--- src/rtl/bus_slave_port_if.sv ---
// rtl/bus_slave_port_if.sv - serial bus signals between the bus master and one slave port
interface bus_slave_port_if;
  logic B_UTIL;
  logic A_ADD;
  logic B_RW;
  logic B_BUS_IN;
  logic B_BUS_OUT;
  logic B_OUT_EN;
  logic B_ACK;

  modport master (
    output B_UTIL, A_ADD, B_RW, B_BUS_IN,
    input  B_BUS_OUT, B_OUT_EN, B_ACK
  );

  modport slave (
    input  B_UTIL, A_ADD, B_RW, B_BUS_IN,
    output B_BUS_OUT, B_OUT_EN, B_ACK
  );
endinterface

--- src/rtl/bus_slave_port.sv ---
// rtl/bus_slave_port.sv - serial bus target: address decode, ack, 8-bit write/read
// with a single-cycle strobe interface to a local register block
module bus_slave_port #(
  parameter int                 DEV_W   = 4,
  parameter logic [DEV_W-1:0]   DEV_ID  = 4'b1010,
  parameter int                 LADDR_W = 12,
  parameter int                 DATA_W  = 8
) (
  input  logic               CLK,
  input  logic               RST,
  bus_slave_port_if.slave    bus,
  output logic [LADDR_W-1:0] S_ADDR,
  output logic [DATA_W-1:0]  S_WDATA,
  output logic               S_WE,
  output logic               S_RE,
  input  logic [DATA_W-1:0]  S_RDATA
);

  localparam int ADDR_W = DEV_W + LADDR_W;
  localparam int DCNT_W = $clog2(DATA_W);
  localparam logic [3:0]        ACNT_LAST = 4'(ADDR_W - 1);
  localparam logic [DCNT_W-1:0] DCNT_LAST = DCNT_W'(DATA_W - 1);

  typedef enum logic [2:0] {
    IDLE, ADDR, ACK_A, RX, ACK_D, TX, WAIT_END
  } state_t;

  state_t              state, state_nx;
  logic [3:0]          acnt;
  logic [DCNT_W-1:0]   dcnt;
  logic                ack_ph;
  logic                rw;
  logic [ADDR_W-2:0]   addr_sr;
  logic [ADDR_W-1:0]   addr_nx;
  logic                dev_match;
  logic [DATA_W-1:0]   rx_sr;
  logic [DATA_W-1:0]   tx_sr;
  logic [LADDR_W-1:0]  s_addr_q;
  logic                b_ack, b_out_en, b_bus_out, s_we, s_re;

  // The top address bit never needs storing: it leaves the register as bit 0 arrives.
  assign addr_nx   = {addr_sr, bus.B_BUS_IN};
  assign dev_match = (addr_nx[ADDR_W-1 -: DEV_W] == DEV_ID);

  always_ff @(posedge CLK) begin
    if (RST) state <= IDLE;
    else     state <= state_nx;
  end

  always_comb begin
    state_nx = state;
    case (state)
      IDLE:     if (bus.B_UTIL && bus.A_ADD) state_nx = ADDR;
      ADDR: begin
        if (!bus.B_UTIL || !bus.A_ADD) state_nx = WAIT_END;
        else if (acnt == ACNT_LAST)    state_nx = dev_match ? ACK_A : WAIT_END;
      end
      ACK_A: begin
        if (!bus.B_UTIL) state_nx = IDLE;
        else if (ack_ph) state_nx = rw ? RX : TX;
      end
      RX: begin
        if (!bus.B_UTIL)             state_nx = IDLE;
        else if (dcnt == DCNT_LAST)  state_nx = ACK_D;
      end
      ACK_D: begin
        if (!bus.B_UTIL) state_nx = IDLE;
        else if (ack_ph) state_nx = WAIT_END;
      end
      TX: begin
        if (!bus.B_UTIL)             state_nx = IDLE;
        else if (dcnt == DCNT_LAST)  state_nx = WAIT_END;
      end
      WAIT_END: if (!bus.B_UTIL) state_nx = IDLE;
      default:  state_nx = IDLE;
    endcase
  end

  always_ff @(posedge CLK) begin
    if (RST) begin
      acnt     <= '0;
      dcnt     <= '0;
      ack_ph   <= 1'b0;
      rw       <= 1'b0;
      addr_sr  <= '0;
      rx_sr    <= '0;
      tx_sr    <= '0;
      s_addr_q <= '0;
    end else begin
      case (state)
        IDLE: begin
          ack_ph <= 1'b0;
          dcnt   <= '0;
          if (bus.B_UTIL && bus.A_ADD) begin
            addr_sr <= {{(ADDR_W-2){1'b0}}, bus.B_BUS_IN};
            acnt    <= 4'd1;
          end
        end
        ADDR: begin
          if (bus.B_UTIL && bus.A_ADD) begin
            addr_sr <= addr_nx[ADDR_W-2:0];
            acnt    <= acnt + 1'b1;
            if (acnt == ACNT_LAST) begin
              rw <= bus.B_RW;
              if (dev_match) s_addr_q <= addr_nx[LADDR_W-1:0];
            end
          end
        end
        ACK_A: begin
          ack_ph <= ~ack_ph;
          dcnt   <= '0;
          // Read data is valid in the second ack cycle, one cycle after S_RE.
          if (ack_ph && !rw) tx_sr <= S_RDATA;
        end
        RX: begin
          rx_sr <= {rx_sr[DATA_W-2:0], bus.B_BUS_IN};
          dcnt  <= dcnt + 1'b1;
        end
        ACK_D: ack_ph <= ~ack_ph;
        TX: begin
          tx_sr <= {tx_sr[DATA_W-2:0], 1'b0};
          dcnt  <= dcnt + 1'b1;
        end
        default: ;
      endcase
      if (state_nx == IDLE) s_addr_q <= '0;
    end
  end

  always_comb begin
    b_ack     = 1'b0;
    b_out_en  = 1'b0;
    b_bus_out = 1'b0;
    s_we      = 1'b0;
    s_re      = 1'b0;
    case (state)
      ACK_A: begin
        b_ack = 1'b1;
        s_re  = !ack_ph && !rw;
      end
      ACK_D: begin
        b_ack = 1'b1;
        s_we  = !ack_ph;
      end
      TX: begin
        b_out_en  = 1'b1;
        b_bus_out = tx_sr[DATA_W-1];
      end
      default: ;
    endcase
  end

  assign bus.B_ACK     = b_ack;
  assign bus.B_OUT_EN  = b_out_en;
  assign bus.B_BUS_OUT = b_bus_out;
  assign S_WE          = s_we;
  assign S_RE          = s_re;
  assign S_ADDR        = s_addr_q;
  assign S_WDATA       = rx_sr;

endmodule

--- src/flat_wrapper.sv ---
// flat-port wrapper written by rule: the top's interface ports become plain ports
module bus_slave_port_flat 
#(
  parameter int                 DEV_W   = 4,
  parameter logic [DEV_W-1:0]   DEV_ID  = 4'b1010,
  parameter int                 LADDR_W = 12,
  parameter int                 DATA_W  = 8
)
  (CLK, RST, S_ADDR, S_WDATA, S_WE, S_RE, S_RDATA, bus_B_UTIL, bus_A_ADD, bus_B_RW, bus_B_BUS_IN, bus_B_BUS_OUT, bus_B_OUT_EN, bus_B_ACK);
  bus_slave_port_if bus_i ();
  input  logic CLK;
  input  logic RST;
  output logic [LADDR_W-1:0] S_ADDR;
  output logic [DATA_W-1:0] S_WDATA;
  output logic S_WE;
  output logic S_RE;
  input  logic [DATA_W-1:0] S_RDATA;
  input wire logic [$bits(bus_i.B_UTIL)-1:0] bus_B_UTIL;
  input wire logic [$bits(bus_i.A_ADD)-1:0] bus_A_ADD;
  input wire logic [$bits(bus_i.B_RW)-1:0] bus_B_RW;
  input wire logic [$bits(bus_i.B_BUS_IN)-1:0] bus_B_BUS_IN;
  output wire logic [$bits(bus_i.B_BUS_OUT)-1:0] bus_B_BUS_OUT;
  output wire logic [$bits(bus_i.B_OUT_EN)-1:0] bus_B_OUT_EN;
  output wire logic [$bits(bus_i.B_ACK)-1:0] bus_B_ACK;
  assign bus_i.B_UTIL = bus_B_UTIL;
  assign bus_i.A_ADD = bus_A_ADD;
  assign bus_i.B_RW = bus_B_RW;
  assign bus_i.B_BUS_IN = bus_B_BUS_IN;
  assign bus_B_BUS_OUT = bus_i.B_BUS_OUT;
  assign bus_B_OUT_EN = bus_i.B_OUT_EN;
  assign bus_B_ACK = bus_i.B_ACK;
  bus_slave_port #(.DEV_W(DEV_W), .DEV_ID(DEV_ID), .LADDR_W(LADDR_W), .DATA_W(DATA_W)) u_core (.CLK(CLK), .RST(RST), .bus(bus_i), .S_ADDR(S_ADDR), .S_WDATA(S_WDATA), .S_WE(S_WE), .S_RE(S_RE), .S_RDATA(S_RDATA));
endmodule
--- config.mk ---
export PLATFORM = asap7
export DESIGN_NAME = bus_slave_port_flat
export DESIGN_NICKNAME = d
export VERILOG_FILES = /design/src/rtl/bus_slave_port_if.sv /design/src/rtl/bus_slave_port.sv /design/src/flat_wrapper.sv
export SDC_FILE = /design/constraint.sdc
export NUM_CORES = 1
export LEC_CHECK = 0
export ABC_AREA = 1
export BUFFER_PORTS_ARGS = -buffer_cell BUFx2_ASAP7_75t_R
export CAP_MARGIN = 20
export CORE_MARGIN = 2
export CORE_UTILIZATION = 63
export CORNER = BC
export CTS_BUF_LIST = BUFx16f_ASAP7_75t_R
export CTS_CLUSTER_SIZE = 14
export DETAILED_ROUTE_END_ITERATION = 10
export PLACE_DENSITY_LB_ADDON = 0.15
export SETUP_SLACK_MARGIN = 15.0
export SLEW_MARGIN = 10
export SYNTH_ARGS = -nofsm -noshare
export SYNTH_HDL_FRONTEND = slang
export SYNTH_SLANG_ARGS = --single-unit
--- constraint.sdc ---
# times in ps, capacitances in fF
create_clock -name CLK -period 412 [get_ports CLK]
set_clock_uncertainty 20 [all_clocks]
set_input_delay 0 -clock CLK [delete_from_list [all_inputs] [get_ports CLK]]
set_output_delay 0 -clock CLK [all_outputs]
set_load 10 [all_outputs]
--- asap7_excerpts/config.mk ---
# Some lines of asap7/config.mk
# A value set with ?= is a default, which the design's own settings replace.
export DONT_USE_CELLS          = *x1p*_ASAP7* *xp*_ASAP7*
export DONT_USE_CELLS          += SDF* ICG*
export IO_PLACER_H             ?= M4
export IO_PLACER_V             ?= M5
export MIN_ROUTING_LAYER       ?= M2
export MIN_CLK_ROUTING_LAYER   ?= M4
export MAX_ROUTING_LAYER       ?= M7
--- asap7_excerpts/tech.lef ---
# Some lines of asap7/lef/asap7_tech_1x_201209.lef
LAYER M2
  TYPE ROUTING ;
  DIRECTION HORIZONTAL ;
  WIDTH 0.018 ;
  PITCH 0.045 0.036 ;
END M2
LAYER M3
  TYPE ROUTING ;
  DIRECTION VERTICAL ;
  PITCH 0.036 ;
  WIDTH 0.018 ;
END M3
LAYER M4
  TYPE ROUTING ;
  DIRECTION HORIZONTAL ;
  PITCH 0.048 ;
  WIDTH 0.024 ;
END M4
LAYER M5
  TYPE ROUTING ;
  DIRECTION VERTICAL ;
  PITCH 0.048 ;
  WIDTH 0.024 ;
END M5
LAYER M6
  TYPE ROUTING ;
  DIRECTION HORIZONTAL ;
  PITCH 0.064 ;
  WIDTH 0.032 ;
END M6
LAYER M7
  TYPE ROUTING ;
  DIRECTION VERTICAL ;
  PITCH 0.064 ;
  WIDTH 0.032 ;
  TYPE ROUTING ;
  DIRECTION VERTICAL ;
END M7
# Some lines of asap7/lef/asap7sc7p5t_28_R_1x_220121a.lef
SITE asap7sc7p5t
  CLASS CORE ;
  SIZE 0.054 BY 0.270 ;
END asap7sc7p5t
--- asap7_excerpts/setRC.tcl ---
# Some lines of asap7/setRC.tcl
# kohm/um and fF/um, for estimates until the routed wires are extracted.
set_layer_rc -layer M2 -resistance 4.62311E-02 -capacitance 1.84542E-01
set_layer_rc -layer M3 -resistance 3.63251E-02 -capacitance 1.53955E-01
set_layer_rc -layer M4 -resistance 2.03083E-02 -capacitance 1.89434E-01
set_layer_rc -layer M5 -resistance 1.93005E-02 -capacitance 1.71593E-01
set_layer_rc -layer M6 -resistance 1.18619E-02 -capacitance 1.76146E-01
set_layer_rc -layer M7 -resistance 1.25311E-02 -capacitance 1.47030E-01
set_wire_rc -signal -resistance 3.23151E-02 -capacitance 1.73323E-01
set_wire_rc -clock -resistance 5.13971E-02 -capacitance 1.44549E-01
--- asap7_excerpts/cells.lib ---
/* Parts of the Liberty data used for synthesis and timing (excerpt, values as in the source).
   Cells: for some kinds of gate, the type with the most total area after synthesis of the first
   run. It also covers part of the worst setup path after synthesis of the first run. Some of that
   path's arcs have their delay table, in full. All files have the units and conditions of the
   first. Other cells, attributes and tables are omitted. */
/* asap7/lib/NLDM/asap7sc7p5t_AO_RVT_FF_nldm_211120.lib.gz */
library (asap7sc7p5t_AO_RVT_FF_nldm_211120) {
  delay_model : table_lookup;
  capacitive_load_unit (1,ff);
  leakage_power_unit : "1pW";
  time_unit : "1ps";
  voltage_unit : "1V";
  nom_temperature : 0;
  nom_voltage : 0.77;
  operating_conditions (PVT_0P77V_0C) {
    process : 1;
    temperature : 0;
    voltage : 0.77;
  }
  cell (AOI21x1_ASAP7_75t_R) {
    area : 0.11664;
    leakage_power () {
      value : 80.7926;
    }
    pin (Y) {
      direction : output;
      function : "(!A1 * !B) + (!A2 * !B)";
    }
    pin (A1) {
      direction : input;
      capacitance : 1.23979;
    }
    pin (A2) {
      direction : input;
      capacitance : 1.08977;
    }
    pin (B) {
      direction : input;
      capacitance : 1.24162;
    }
  }
}
/* asap7/lib/NLDM/asap7sc7p5t_INVBUF_RVT_FF_nldm_220122.lib.gz */
library (asap7sc7p5t_INVBUF_RVT_FF_nldm_211120) {
  lu_table_template (delay_template_7x7_x1) {
    variable_1 : input_net_transition;
    variable_2 : total_output_net_capacitance;
  }
  cell (BUFx12f_ASAP7_75t_R) {
    area : 0.26244;
    pin (Y) {
      direction : output;
      function : "A";
      timing () {
        related_pin : "A";
        timing_sense : positive_unate;
        timing_type : combinational;
        cell_fall (delay_template_7x7_x1) {
          index_1 ("5, 10, 20, 40, 80, 160, 320");
          index_2 ("5.76, 11.52, 23.04, 46.08, 92.16, 184.32, 368.64");
          values ( \
            "12.252, 13.9989, 16.9135, 22.1278, 31.9075, 51.2091, 89.6831", \
            "13.8548, 15.603, 18.5397, 23.7199, 33.5404, 52.8436, 91.3182", \
            "16.8647, 18.6264, 21.5805, 26.7748, 36.5894, 55.8234, 94.3049", \
            "21.2243, 23.0763, 26.1282, 31.413, 41.3017, 60.529, 99.0054", \
            "27.3667, 29.3252, 32.5475, 37.9913, 47.9343, 67.343, 105.668", \
            "35.987, 38.1467, 41.6004, 47.2449, 57.2506, 76.5994, 115.15", \
            "48.4865, 50.9096, 54.6943, 60.816, 71.0482, 90.4158, 128.824" \
          );
        }
      }
    }
    pin (A) {
      direction : input;
      capacitance : 2.60175;
    }
  }
  cell (INVx1_ASAP7_75t_R) {
    area : 0.04374;
    pin (Y) {
      direction : output;
      function : "!A";
      timing () {
        related_pin : "A";
        timing_sense : negative_unate;
        timing_type : combinational;
        cell_rise (delay_template_7x7_x1) {
          index_1 ("5, 10, 20, 40, 80, 160, 320");
          index_2 ("0.72, 1.44, 2.88, 5.76, 11.52, 23.04, 46.08");
          values ( \
            "5.14806, 7.10554, 10.9386, 18.4988, 33.611, 63.8098, 124.057", \
            "6.61307, 8.77241, 12.5882, 20.1878, 35.2695, 65.3812, 125.717", \
            "8.68634, 11.5546, 16.0743, 23.6779, 38.7117, 68.7532, 129.057", \
            "11.5826, 15.3862, 21.4407, 30.6086, 45.8807, 76.0423, 136.01", \
            "15.5679, 20.7902, 28.861, 41.2033, 59.6935, 89.9615, 149.886", \
            "21.3729, 28.3053, 39.0587, 55.8996, 80.5968, 117.616, 178.899", \
            "30.1036, 39.2435, 53.6985, 75.924, 109.691, 159.007, 233.942" \
          );
        }
      }
    }
    pin (A) {
      direction : input;
      capacitance : 0.683716;
    }
  }
}
/* asap7/lib/NLDM/asap7sc7p5t_OA_RVT_FF_nldm_211120.lib.gz */
library (asap7sc7p5t_OA_RVT_FF_nldm_211120) {
  cell (OA21x2_ASAP7_75t_R) {
    area : 0.10206;
    leakage_power () {
      value : 118.393;
    }
    pin (Y) {
      direction : output;
      function : "(A1 * B) + (A2 * B)";
    }
    pin (A1) {
      direction : input;
      capacitance : 0.618357;
    }
    pin (A2) {
      direction : input;
      capacitance : 0.64849;
    }
    pin (B) {
      direction : input;
      capacitance : 0.636321;
    }
  }
}
/* asap7/lib/NLDM/asap7sc7p5t_SIMPLE_RVT_FF_nldm_211120.lib.gz */
library (asap7sc7p5t_SIMPLE_RVT_FF_nldm_250407) {
  cell (NAND2x1_ASAP7_75t_R) {
    area : 0.08748;
    cell_leakage_power : 73.0228;
    leakage_power () {
      value : 73.0228;
    }
    pin (Y) {
      direction : output;
      function : "(!A) + (!B)";
    }
    pin (A) {
      direction : input;
      capacitance : 1.07898;
    }
    pin (B) {
      direction : input;
      capacitance : 1.08055;
    }
  }
  cell (NOR2x1_ASAP7_75t_R) {
    area : 0.08748;
    cell_leakage_power : 45.8729;
    leakage_power () {
      value : 45.8729;
    }
    pin (Y) {
      direction : output;
      function : "(!A * !B)";
    }
    pin (A) {
      direction : input;
      capacitance : 1.08944;
    }
    pin (B) {
      direction : input;
      capacitance : 1.10419;
    }
  }
}
/* asap7/lib/NLDM/asap7sc7p5t_SEQ_RVT_FF_nldm_220123.lib */
library (asap7sc7p5t_SEQ_RVT_FF_nldm_220123) {
  cell (DFFHQNx1_ASAP7_75t_R) {
    area : 0.2916;
    leakage_power () {
      value : 150.698;
    }
    pin (QN) {
      direction : output;
      function : "IQN";
    }
    pin (CLK) {
      direction : input;
      capacitance : 0.52201;
    }
    pin (D) {
      direction : input;
      capacitance : 0.62135;
    }
    ff (IQN,IQNN) {
      clocked_on : "CLK";
      next_state : "!D";
    }
  }
}
; ---- Use of the excerpt's cells after synthesis of the first run
[synth_cell_usage]
columns = cell, n, total_area_um2
row1 = DFFHQNx1, 55, 16.038
row2 = AOI21x1, 39, 4.549
row3 = OA21x2, 31, 3.164
row4 = NOR2x1, 32, 2.799
row5 = NAND2x1, 26, 2.274
row6 = INVx1, 43, 1.881
row7 = BUFx12f, 2, 0.525
row8 = types not in the excerpt (23), 91, 9.842
row9 = total, 319, 41.072

; ---- Cell delays on the worst setup path before layout of the first run
; No wires, ideal clock.
[synth_path_start]
path_kind = register -> register
launch_clk_at_ps = 0.0
[synth_path_arcs]
columns = cell, pins, edges, input_transition_ps, load_cap_fF, cell_delay_ps
row1 = DFFHQNx1, CLK to QN, rise to fall, 0.0, 2.60, 38.9
row2 = BUFx12f, A to Y, fall to fall, 23.3, 11.36, 19.3
row3 = INVx5, A to Y, fall to rise, 9.7, 5.27, 7.5
row4 = NAND3x2, B to Y, rise to fall, 9.1, 2.01, 8.1
row5 = INVx1, A to Y, fall to rise, 10.5, 10.63, 33.1
row6 = AO21x1, B to Y, rise to rise, 64.5, 2.42, 23.9
row7 = INVx2, A to Y, rise to fall, 17.7, 5.05, 12.5
row8 = BUFx3, A to Y, fall to fall, 16.0, 7.60, 21.5
row9 = AOI21x1, A2 to Y, fall to rise, 15.8, 0.64, 9.6
row10 = OA21x2, B to Y, rise to rise, 15.2, 0.62, 16.6
[synth_capture]
arrival_time_ps = 190.9
t_required_ps = 376.9
setup_slack_ps = 186.0

==> results of run 1 <==
-- layout make-up --
cell class | instances | area (µm²)
clock inverter | 2 | 0.117
sequential | 55 | 16.0
clock buffer | 6 | 1.92
timing repair buffer | 72 | 5.25
fill | 320 | 14.7
inverter | 50 | 2.38
multi-input combinational | 196 | 20.5
tap | 58 | 1.69
-- through the flow --
stage               power, W  hold WS [ps]  setup WS (ps)
floorplan           0.000262         -6.27            186
global placement    0.000264          2.39            137
detailed placement  0.000265          2.15            132
CTS                 0.000478         0.263            136
global route        0.000486          1.54            123
finish              0.000477        -0.885            131
-- cells in the mapped netlist (all sizes together), types with 2 or more instances --
master  instances
DFFHQN         55
INV            50
AOI21          39
NOR2           34
OA21           31
NAND2          30
BUF            18
OA211          16
AO21           14
AND2           10
AND3            7
OAI21           5
NAND3           3
NOR3            2
-- timing repair --
item	in CTS	in global routing
hold buffers	33	1
endpoints found under the setup margin	0	0
hold endpoints to repair	16	1
setup buffers	0	0
-- power breakdown --
group	internal (W)	switching (W)
clock network	0.000134	0.0000775
registers	0.000209	0.00000656
logic	0.0000229	0.0000270
total	0.000366	0.000111
-- worst paths after layout --
path	to	slack, ps	depth (start not counted)
max	u_core.S_ADDR[4]	131	7
min	u_core.S_ADDR[0]	-0.9	7
max reg2reg	u_core.S_ADDR[4]	131	7
min reg2reg	u_core.S_ADDR[5]	25	3
-- logic make-up after synthesis --
group | synth area share
AOI/OAI and AO/OA | 0.284
and+or+nand+nor | 0.216
buffers and inverters | 0.110
DFF | 0.390
-- registers in the layout, summed over array words and instances (netlist names) --
name / cells
u_core.addr_sr: 15
u_core.S_ADDR: 12
u_core.S_WDATA: 8
u_core.tx_sr: 8
u_core.acnt: 4
u_core.dcnt: 3
u_core.state: 3
u_core.ack_ph: 1
u_core.rw: 1
-- layout by cell type, fill, tap and decap left out, drive strengths merged, types with 10 or more instances in the layout --
master,synthesis,final
NOR2,34,34
OA211,16,16
OA21,31,31
AO21,14,14
AOI21,39,39
DFFHQN,55,55
NAND2,30,30
INV,50,52
AND2,10,10
BUF,18,78
-- routing by layer --
| layer | global-route usage | vias up | share of wire | wire (µm) |
|---|---|---|---|---|
| M7 | 0 | - | 0 | 0 |
| M6 | 0 | 0 | 0 | 0 |
| M5 | 0.0138 | 0 | 0.027 | 18 |
| M4 | 0.0180 | 24 | 0.069 | 46 |
| M3 | 0.108 | 108 | 0.46 | 309 |
| M2 | 0.136 | 1433 | 0.44 | 296 |
| M1 | - | 1150 | - | - |
-- tightest hold or removal path, delay by kind of cell --
family,cells,cell delay [ps]
compound gates,2,12
simple gates,1,8
buf+inv,4,43
==> reports/results.txt, run 1 <==
run status -> finished with violations
violations in the final reports -> negative hold slack
final instance area -> 47.9 µm²
RSZ-0062 raised after global routing -> no
DIE HEIGHT -> 12.1 µm
minimum clock period -> 281 ps
Row Count -> 29
number of synthesized register bits -> 55
number of warnings printed during yosys synthesis -> 1
Arrival @ worst endpoint -> 287 ps
routability congestion estimate -> 0.514
Max-slew headroom -> 0.618
CP Buf/Inv Count -> 0
number of clock buffers inserted by TritonCTS -> 5
H-tree depth reported by CTS -> 2
launch point of the worst reg-to-reg path -> u_core.state[2]
length of the first detailed-routing pass in iterations -> 3
top-level I/O count -> 39
Starting Density -> 0.656
hold path start -> bus_B_BUS_IN
Synth Instances -> 319
peak per-stage delay on the critical path -> 67 ps
transition time at the pin with the least slew margin -> 122 ps
via-per-instance ratio -> 6.18
via count of the first global-routing pass -> 2514
top cell family by delay on the critical path -> simple AND/OR/NAND/NOR gates
data required time at the worst endpoint -> 418 ps
area of the core region -> 62.6 µm²
f_max -> 3560 MHz
layout cell share with drive strength beyond 1 -> 0.402
Setup violations, final -> 0
Final HPWL DP -> 477 µm
most common flop cell mapped by yosys -> DFFHQNx1
post-DR wirelength/cell -> 1.53 µm
Post-CTS Resized -> 0
slowest cell on the critical path -> DFFHQNx1
total count of max-transition violations in the final report -> 0
Post-Place Cells -> 397
synth unique cells -> 30
DRC violations left -> 0
Worst-path clk slew -> 11 ps
Layout area overhead -> 16.7%
Util after Layout -> 0.766
critical path type -> reg -> reg
number of nets with antenna violations after routing -> 0
post-route fraction of the period consumed by the critical path -> 0.682
largest area contributor in the synthesized netlist -> DFFHQNx1
worst skew pair latency -> 34 ps
clock tree root buffer cell -> BUFx16f
Layout Nets -> 394
# port buffers -> 38
top area cells in the synthesized netlist -> DFFHQNx1, AOI21x1, OA21x2, NOR2x1, NAND2x1
detailed-route wire length -> 670 µm
static leakage -> 30.3 nW
CTS max path bufs -> 2
sum of negative setup slack -> 0 ps
wire length of the first global-routing pass -> 1140 µm
share of async-settable or async-resettable flops after synthesis -> 0
routed vias -> 2715
largest net degree at the start of global routing -> 25
Ant. Diodes -> 0
Overflow after GRT -> 0
post-synthesis area per instance -> 0.129 µm²
width of the die -> 12.1 µm
Min Hold Slack -> -0.885 ps
cell area after synthesis -> 41.1 µm²
overall track demand over capacity in global routing -> 0.0567
Power per Cell Area -> 9960 mW/mm²
cell breakdown of the critical path -> AND2x4 -> NAND2x2 -> NOR3x2 -> NAND2x2 -> NOR2x1 -> AOI21x1 -> AOI21x1
peak supply drop -> 0.00326 V
fin cells -> 439
Worst setup startpoint -> u_core.state[2]
share of the synthesized area in the top cell type -> 0.390
Die Footprint -> 146 µm²
largest driver fanout on the critical path -> 24
cell area after placement -> 43.4 µm²
endpoint type of the worst setup path -> register
share of synthesized area occupied by flip-flops and latches -> 0.390
count of clock tree sinks -> 55
min-delay worst type -> in -> reg
crit start category -> register
starting DRC count in detailed routing -> 93
Synth Net Count -> 333
CTS tree -> done
max-cap violation count -> 0
Final Hold Violating Endpoints -> 1
Note: power is estimated with default switching activity, not from simulation.
==> run 2, diff against run 1 <==
--- a/config.mk
+++ b/config.mk
@@ -9,7 +9,7 @@
 export BUFFER_PORTS_ARGS = -buffer_cell BUFx2_ASAP7_75t_R
 export CAP_MARGIN = 20
 export CORE_MARGIN = 2
-export CORE_UTILIZATION = 63
+export CORE_UTILIZATION = 53
 export CORNER = BC
 export CTS_BUF_LIST = BUFx16f_ASAP7_75t_R
 export CTS_CLUSTER_SIZE = 14
==> constraint.sdc (replaced) <==
# times in ps, capacitances in fF
create_clock -name CLK -period 240 [get_ports CLK]
set_clock_uncertainty 20 [all_clocks]
set_input_delay 0 -clock CLK [delete_from_list [all_inputs] [get_ports CLK]]
set_output_delay 0 -clock CLK [all_outputs]
set_load 10 [all_outputs]
==> reports/results.txt, run 2 (same netlist as run 1, synthesis figures left out) <==
run status -> complete, no violations
routability congestion estimate -> 0.538 (+4.7%)
data required time at the worst endpoint -> 220 ps (-198 ps)
number of nets with antenna violations after routing -> 0 (unchanged)
CTS tree -> done
CTS max path bufs -> 2 (unchanged)
RSZ-0062 raised after global routing -> yes
endpoint type of the worst setup path -> primary output
Max-slew headroom -> 0.802 (+0.185)
overall track demand over capacity in global routing -> 0.0521 (-0.00461)
Arrival @ worst endpoint -> 198 ps (-89 ps)
detailed-route wire length -> 680 µm (+1.5%)
Starting Density -> 0.543 (-0.113)
via count of the first global-routing pass -> 2679 (+6.6%)
Layout area overhead -> 20.3%
Critical Path Sink -> bus_B_BUS_OUT
transition time at the pin with the least slew margin -> 63.2 ps (-59.0 ps)
Die Footprint -> 164 µm² (+12%)
Setup violations, final -> 0 (unchanged)
Layout Nets -> 408 (+3.6%)
DIE HEIGHT -> 12.8 µm (+6.0%)
wire length of the first global-routing pass -> 1170 µm (+2.2%)
post-route fraction of the period consumed by the critical path -> 0.908
min-delay worst type -> in -> reg
cell breakdown of the critical path -> BUFx3 -> INVx5 -> NAND3x2 -> BUFx4f -> NOR2x1 -> BUFx2
static leakage -> 32.4 nW (+7.1%)
Reg-to-Reg End -> u_core.S_ADDR[1]
count of clock tree sinks -> 55 (unchanged)
# port buffers -> 38 (unchanged)
H-tree depth reported by CTS -> 2 (unchanged)
max reg flops -> 15 (unchanged)
Worst-path clk slew -> 10 ps (about the same)
sum of negative setup slack -> 0 ps (unchanged)
setup slack on the worst flop-to-flop path -> 23 ps (-108 ps)
critical path type -> reg -> out
width of the die -> 12.8 µm (+6.0%)
minimum clock period -> 218 ps
hold path start -> S_RDATA[6]
Row Count -> 32 (+10%)
layout cell share with drive strength beyond 1 -> 0.428 (+0.0263)
most common cell after layout, fill and taps aside -> BUFx2
DRC violations left -> 0 (unchanged)
Power per Cell Area -> 16100 mW/mm² (+62%)
area of the core region -> 75.6 µm² (+21%)
Overflow after GRT -> 0 (unchanged)
top-level I/O count -> 39 (unchanged)
peak supply drop -> 0.00679 V (+110%)
most used cells in the layout excluding fill and tap cells -> BUFx2, DFFHQNx1, INVx1, AOI21x1, NOR2x1
launch point of the worst reg-to-reg path -> u_core.state[2]
clock tree root buffer cell -> BUFx16f
Post-Place Cells -> 414 (+4.3%)
peak per-stage delay on the critical path -> 40 ps (-27 ps)
starting DRC count in detailed routing -> 45 (-52%)
Final Hold Violating Endpoints -> 0 (-1)
largest net degree at the start of global routing -> 20 (-20%)
routed vias -> 2741 (+0.96%)
total count of max-transition violations in the final report -> 0 (unchanged)
fin cells -> 459 (+4.6%)
largest driver fanout on the critical path -> 15 (-38%)
largest register by flop count -> u_core.addr_sr
crit start category -> register
slowest cell on the critical path -> DFFHQNx1
f_max -> 4590 MHz
count of cells along the worst register-to-register path -> 9 (+2)
Ant. Diodes -> 0 (unchanged)
number of clock buffers inserted by TritonCTS -> 5 (unchanged)
length of the first detailed-routing pass in iterations -> 3 (unchanged)
max-cap violation count -> 0 (unchanged)
via-per-instance ratio -> 5.97 (-3.4%)
fill cell count -> 414 (+29%)
Final HPWL DP -> 496 µm (+4.0%)
Worst setup startpoint -> u_core.state[0]
worst skew pair latency -> 34 ps (about the same)
post-DR wirelength/cell -> 1.48 µm (-2.9%)
==> run 2: changes by cell type in the layout (fill, tap and decap cells not counted), moves of 2 or more <==
cell    before  now
BUFx3        0    6
BUFx6f       0    4
BUFx4f       0    2
BUFx2       72   74
==> run 2: how the worst min path moves through the flow <==
stage                  endpoint  slack (ps)  cells after the start
2_1_floorplan  u_core.S_ADDR[0]          -6                      4
3_3_place_gp      u_core.ack_ph           2                      2
3_5_place_dp      u_core.ack_ph           2                      2
4_1_cts         u_core.tx_sr[6]        0.08                      5
5_1_grt         u_core.tx_sr[6]         0.4                      5
6_report        u_core.tx_sr[6]         0.1                      5
==> run 2: area by class of cell <==
type                            count  area [µm²]  area share
Inverter                           50        2.39      0.0484
Tap cell                           64        1.87      0.0378
Clock inverter                      3       0.248     0.00501
Clock buffer                        5        1.60      0.0324
Sequential cell                    55        16.1       0.325
Timing Repair Buffer               86        6.74       0.136
Multi-Input combinational cell    196        20.5       0.415
==> run 2: power breakdown <==
group	internal (W)	switching, W
Sequential	0.000359	0.00000813
Clock	0.000197	0.000139
Combinational	0.0000428	0.0000505
==> run 2: routing by layer <==
layer / wire [µm] / up-vias / global-route usage
M7: 0 / - / 0
M6: 0 / 0 / 0
M5: 22 / 0 / 0.0141
M4: 57 / 22 / 0.0208
M3: 314 / 93 / 0.102
M2: 286 / 1447 / 0.116
M1: - / 1179 / -
==> run 2: critical path, delay by kind of cell, from the launching register on <==
family	cells	cell delay [ps]
buffers and inverters	4	89
DFF	1	40
and+or+nand+nor	2	30
==> run 2: through the flow <==
step / hold WS (ps) / instance area [µm²] / total power, W / setup slack, ps / util
floorplan: -6.27 / 41.1 / 0.000450 / 26.5 / -
global placement: 1.95 / 44.7 / 0.000457 / 13.9 / 0.592
detailed placement: 2.49 / 44.7 / 0.000457 / 11.5 / 0.592
CTS: 0.0772 / 49.4 / 0.000801 / 18.4 / 0.653
global route: 0.370 / 49.4 / 0.000816 / 13.3 / 0.654
finish: 0.0996 / 49.4 / 0.000797 / 22.1 / 0.654
==> run 2: repair_timing <==
action,in CTS,in global routing
gates resized for setup,0,3
pin swaps,1,0
setup buffers,1,0
endpoints found under the hold margin,16,0
setup endpoints to repair,12,7
hold buffers,36,0
==> run 3, diff against run 2 <==
--- a/config.mk
+++ b/config.mk
@@ -8,8 +8,9 @@
 export ABC_AREA = 1
 export BUFFER_PORTS_ARGS = -buffer_cell BUFx2_ASAP7_75t_R
 export CAP_MARGIN = 20
+export CORE_ASPECT_RATIO = 0.6
 export CORE_MARGIN = 2
-export CORE_UTILIZATION = 53
+export CORE_UTILIZATION = 30
 export CORNER = BC
 export CTS_BUF_LIST = BUFx16f_ASAP7_75t_R
 export CTS_CLUSTER_SIZE = 14
==> reports/results.txt, run 3 (same netlist as run 1, synthesis figures left out) <==
Setup violations, final -> 0 (unchanged)
f_max -> 4630 MHz (+0.95%)
Ant. Diodes -> 0 (unchanged)
CTS max path bufs -> 2 (unchanged)
count of cells along the worst register-to-register path -> 9 (unchanged)
length of the first detailed-routing pass in iterations -> 2 (-1)
RSZ-0062 raised after global routing -> no
post-route fraction of the period consumed by the critical path -> 0.900 (-0.00851)
fin cells -> 463 (+0.87%)
largest net degree at the start of global routing -> 20 (unchanged)
routability congestion estimate -> 0.550 (+2.2%)
Post-Place Cells -> 416 (+0.48%)
Final HPWL DP -> 577 µm (+16%)
peak supply drop -> 0.00448 V (-34%)
run status -> complete, no violations
Max-slew headroom -> 0.801 (-0.00148)
largest driver fanout on the critical path -> 12 (-3)
layout cell share with drive strength beyond 1 -> 0.439 (+0.0107)
number of clock buffers inserted by TritonCTS -> 5 (unchanged)
Row Count -> 32 (unchanged)
via count of the first global-routing pass -> 2533 (-5.4%)
wire length of the first global-routing pass -> 1260 µm (+8.2%)
Arrival @ worst endpoint -> 219 ps (+21 ps)
most used cells in the layout excluding fill and tap cells -> BUFx2, DFFHQNx1, INVx1, AOI21x1, NOR2x1
sum of negative setup slack -> 0 ps (unchanged)
max reg flops -> 15 (unchanged)
data required time at the worst endpoint -> 243 ps (+23 ps)
detailed-route wire length -> 785 µm (+15%)
launch point of the worst reg-to-reg path -> u_core.state[0]
Layout area overhead -> 20.9%
Worst-path clk slew -> 12 ps (+2 ps)
Critical Path Sink -> u_core.S_ADDR[4]
most common cell after layout, fill and taps aside -> BUFx2
Die Footprint -> 250 µm² (+52%)
transition time at the pin with the least slew margin -> 63.7 ps (+0.474 ps)
min-delay worst type -> in -> reg
setup slack on the worst flop-to-flop path -> 24 ps (about the same)
clock tree root buffer cell -> BUFx16f
starting DRC count in detailed routing -> 55 (+22%)
PnR Total Power -> 0.000803 W (+0.71%)
routed vias -> 2752 (+0.40%)
max-cap violation count -> 0 (unchanged)
number of nets with antenna violations after routing -> 0 (unchanged)
Min Hold Slack -> 0.876 ps (+0.777 ps)
top-level I/O count -> 39 (unchanged)
Layout Nets -> 412 (+0.98%)
CTS tree -> done
count of clock tree sinks -> 55 (unchanged)
DRC violations left -> 0 (unchanged)
# port buffers -> 38 (unchanged)
DIE HEIGHT -> 13.1 µm (+2.0%)
Overflow after GRT -> 0 (unchanged)
via-per-instance ratio -> 5.94 (-0.47%)
Reg-to-Reg End -> u_core.S_ADDR[4]
total count of max-transition violations in the final report -> 0 (unchanged)
area of the core region -> 130 µm² (+72%)
Power per Cell Area -> 16200 mW/mm² (+0.21%)
worst skew pair latency -> 34 ps (about the same)
width of the die -> 19.1 µm (+49%)
Starting Density -> 0.317 (-0.227)
Final Hold Violating Endpoints -> 0 (unchanged)
largest register by flop count -> u_core.addr_sr
post-DR wirelength/cell -> 1.70 µm (+14%)
Worst setup startpoint -> u_core.state[0]
endpoint type of the worst setup path -> register
minimum clock period -> 216 ps (-2.04 ps)
static leakage -> 32.7 nW (+0.90%)
critical path type -> reg -> reg
H-tree depth reported by CTS -> 2 (unchanged)
overall track demand over capacity in global routing -> 0.0391 (-0.0131)
crit start category -> register
run 3: cell types whose count changed in the layout (fill, tap and decap cells not counted), sizes merged:
cell	before	now
BUF	91	95
run 3: power breakdown:
| group | internal, W | switching [W] |
|---|---|---|
| Combinational | 0.0000438 | 0.0000508 |
| Clock | 0.000197 | 0.000142 |
| Sequential | 0.000360 | 0.00000896 |
run 3: per-stage QoR:
| stage | cell area (µm²) | util | setup slack [ps] |
|---|---|---|---|
| 2_1_floorplan | 41.1 | - | 26.5 |
| 3_3_place_gp | 44.9 | 0.346 | 17.5 |
| 3_5_place_dp | 44.9 | 0.346 | 16.3 |
| 4_1_cts | 49.5 | 0.381 | 17.3 |
| 5_1_grt | 49.7 | 0.383 | 16.2 |
| 6_report | 49.7 | 0.383 | 24.1 |
run 3: critical path, stage by stage (launching register included):
cell and delay [ps]:
DFFHQNx2 50, BUFx3 18, NOR2x1 9, NAND2x1 18
AOI21x1 16, NAND2x1 10, NAND3x1 13, OAI21x1 9
BUFx3 27, AOI21x1 12
run 3: final cells by class:
| cell class | count | area (µm²) |
|---|---|---|
| tap | 64 | 1.87 |
| sequential | 55 | 16.1 |
| timing repair buffer | 90 | 6.95 |
| inverter | 50 | 2.39 |
| clock inverter | 3 | 0.248 |
| clock buffer | 5 | 1.60 |
| fill | 635 | 80.0 |
| multi-input combinational | 196 | 20.5 |
run 3: what timing repair did:
action                                  CTS  global route
hold endpoints to repair                 16             0
setup buffers                             0             2
resized for setup                         0             3
endpoints found under the setup margin    0            12
hold buffers                             37             0
run 3: worst min path at each step:
| stage | depth (start not counted) | to | start | slack [ps] |
|---|---|---|---|---|
| after floorplan | 4 | u_core.S_ADDR[0] | bus_B_BUS_IN | -6 |
| after global placement | 2 | u_core.ack_ph | RST | 4 |
| after detailed placement | 2 | u_core.ack_ph | RST | 4 |
| after CTS | 5 | u_core.dcnt[1] | RST | 1 |
| after global routing | 5 | u_core.dcnt[1] | RST | 2 |
| final | 5 | u_core.dcnt[1] | RST | 0.9 |
run 3: routing by layer:
metal	GRT usage	vias to the layer above	routed length (µm)
M6	0	0	0
M2	0.108	1445	432
M7	0	-	0
M3	0.0574	97	278
M5	0.00997	0	24
M1	-	1186	-
M4	0.0163	24	50
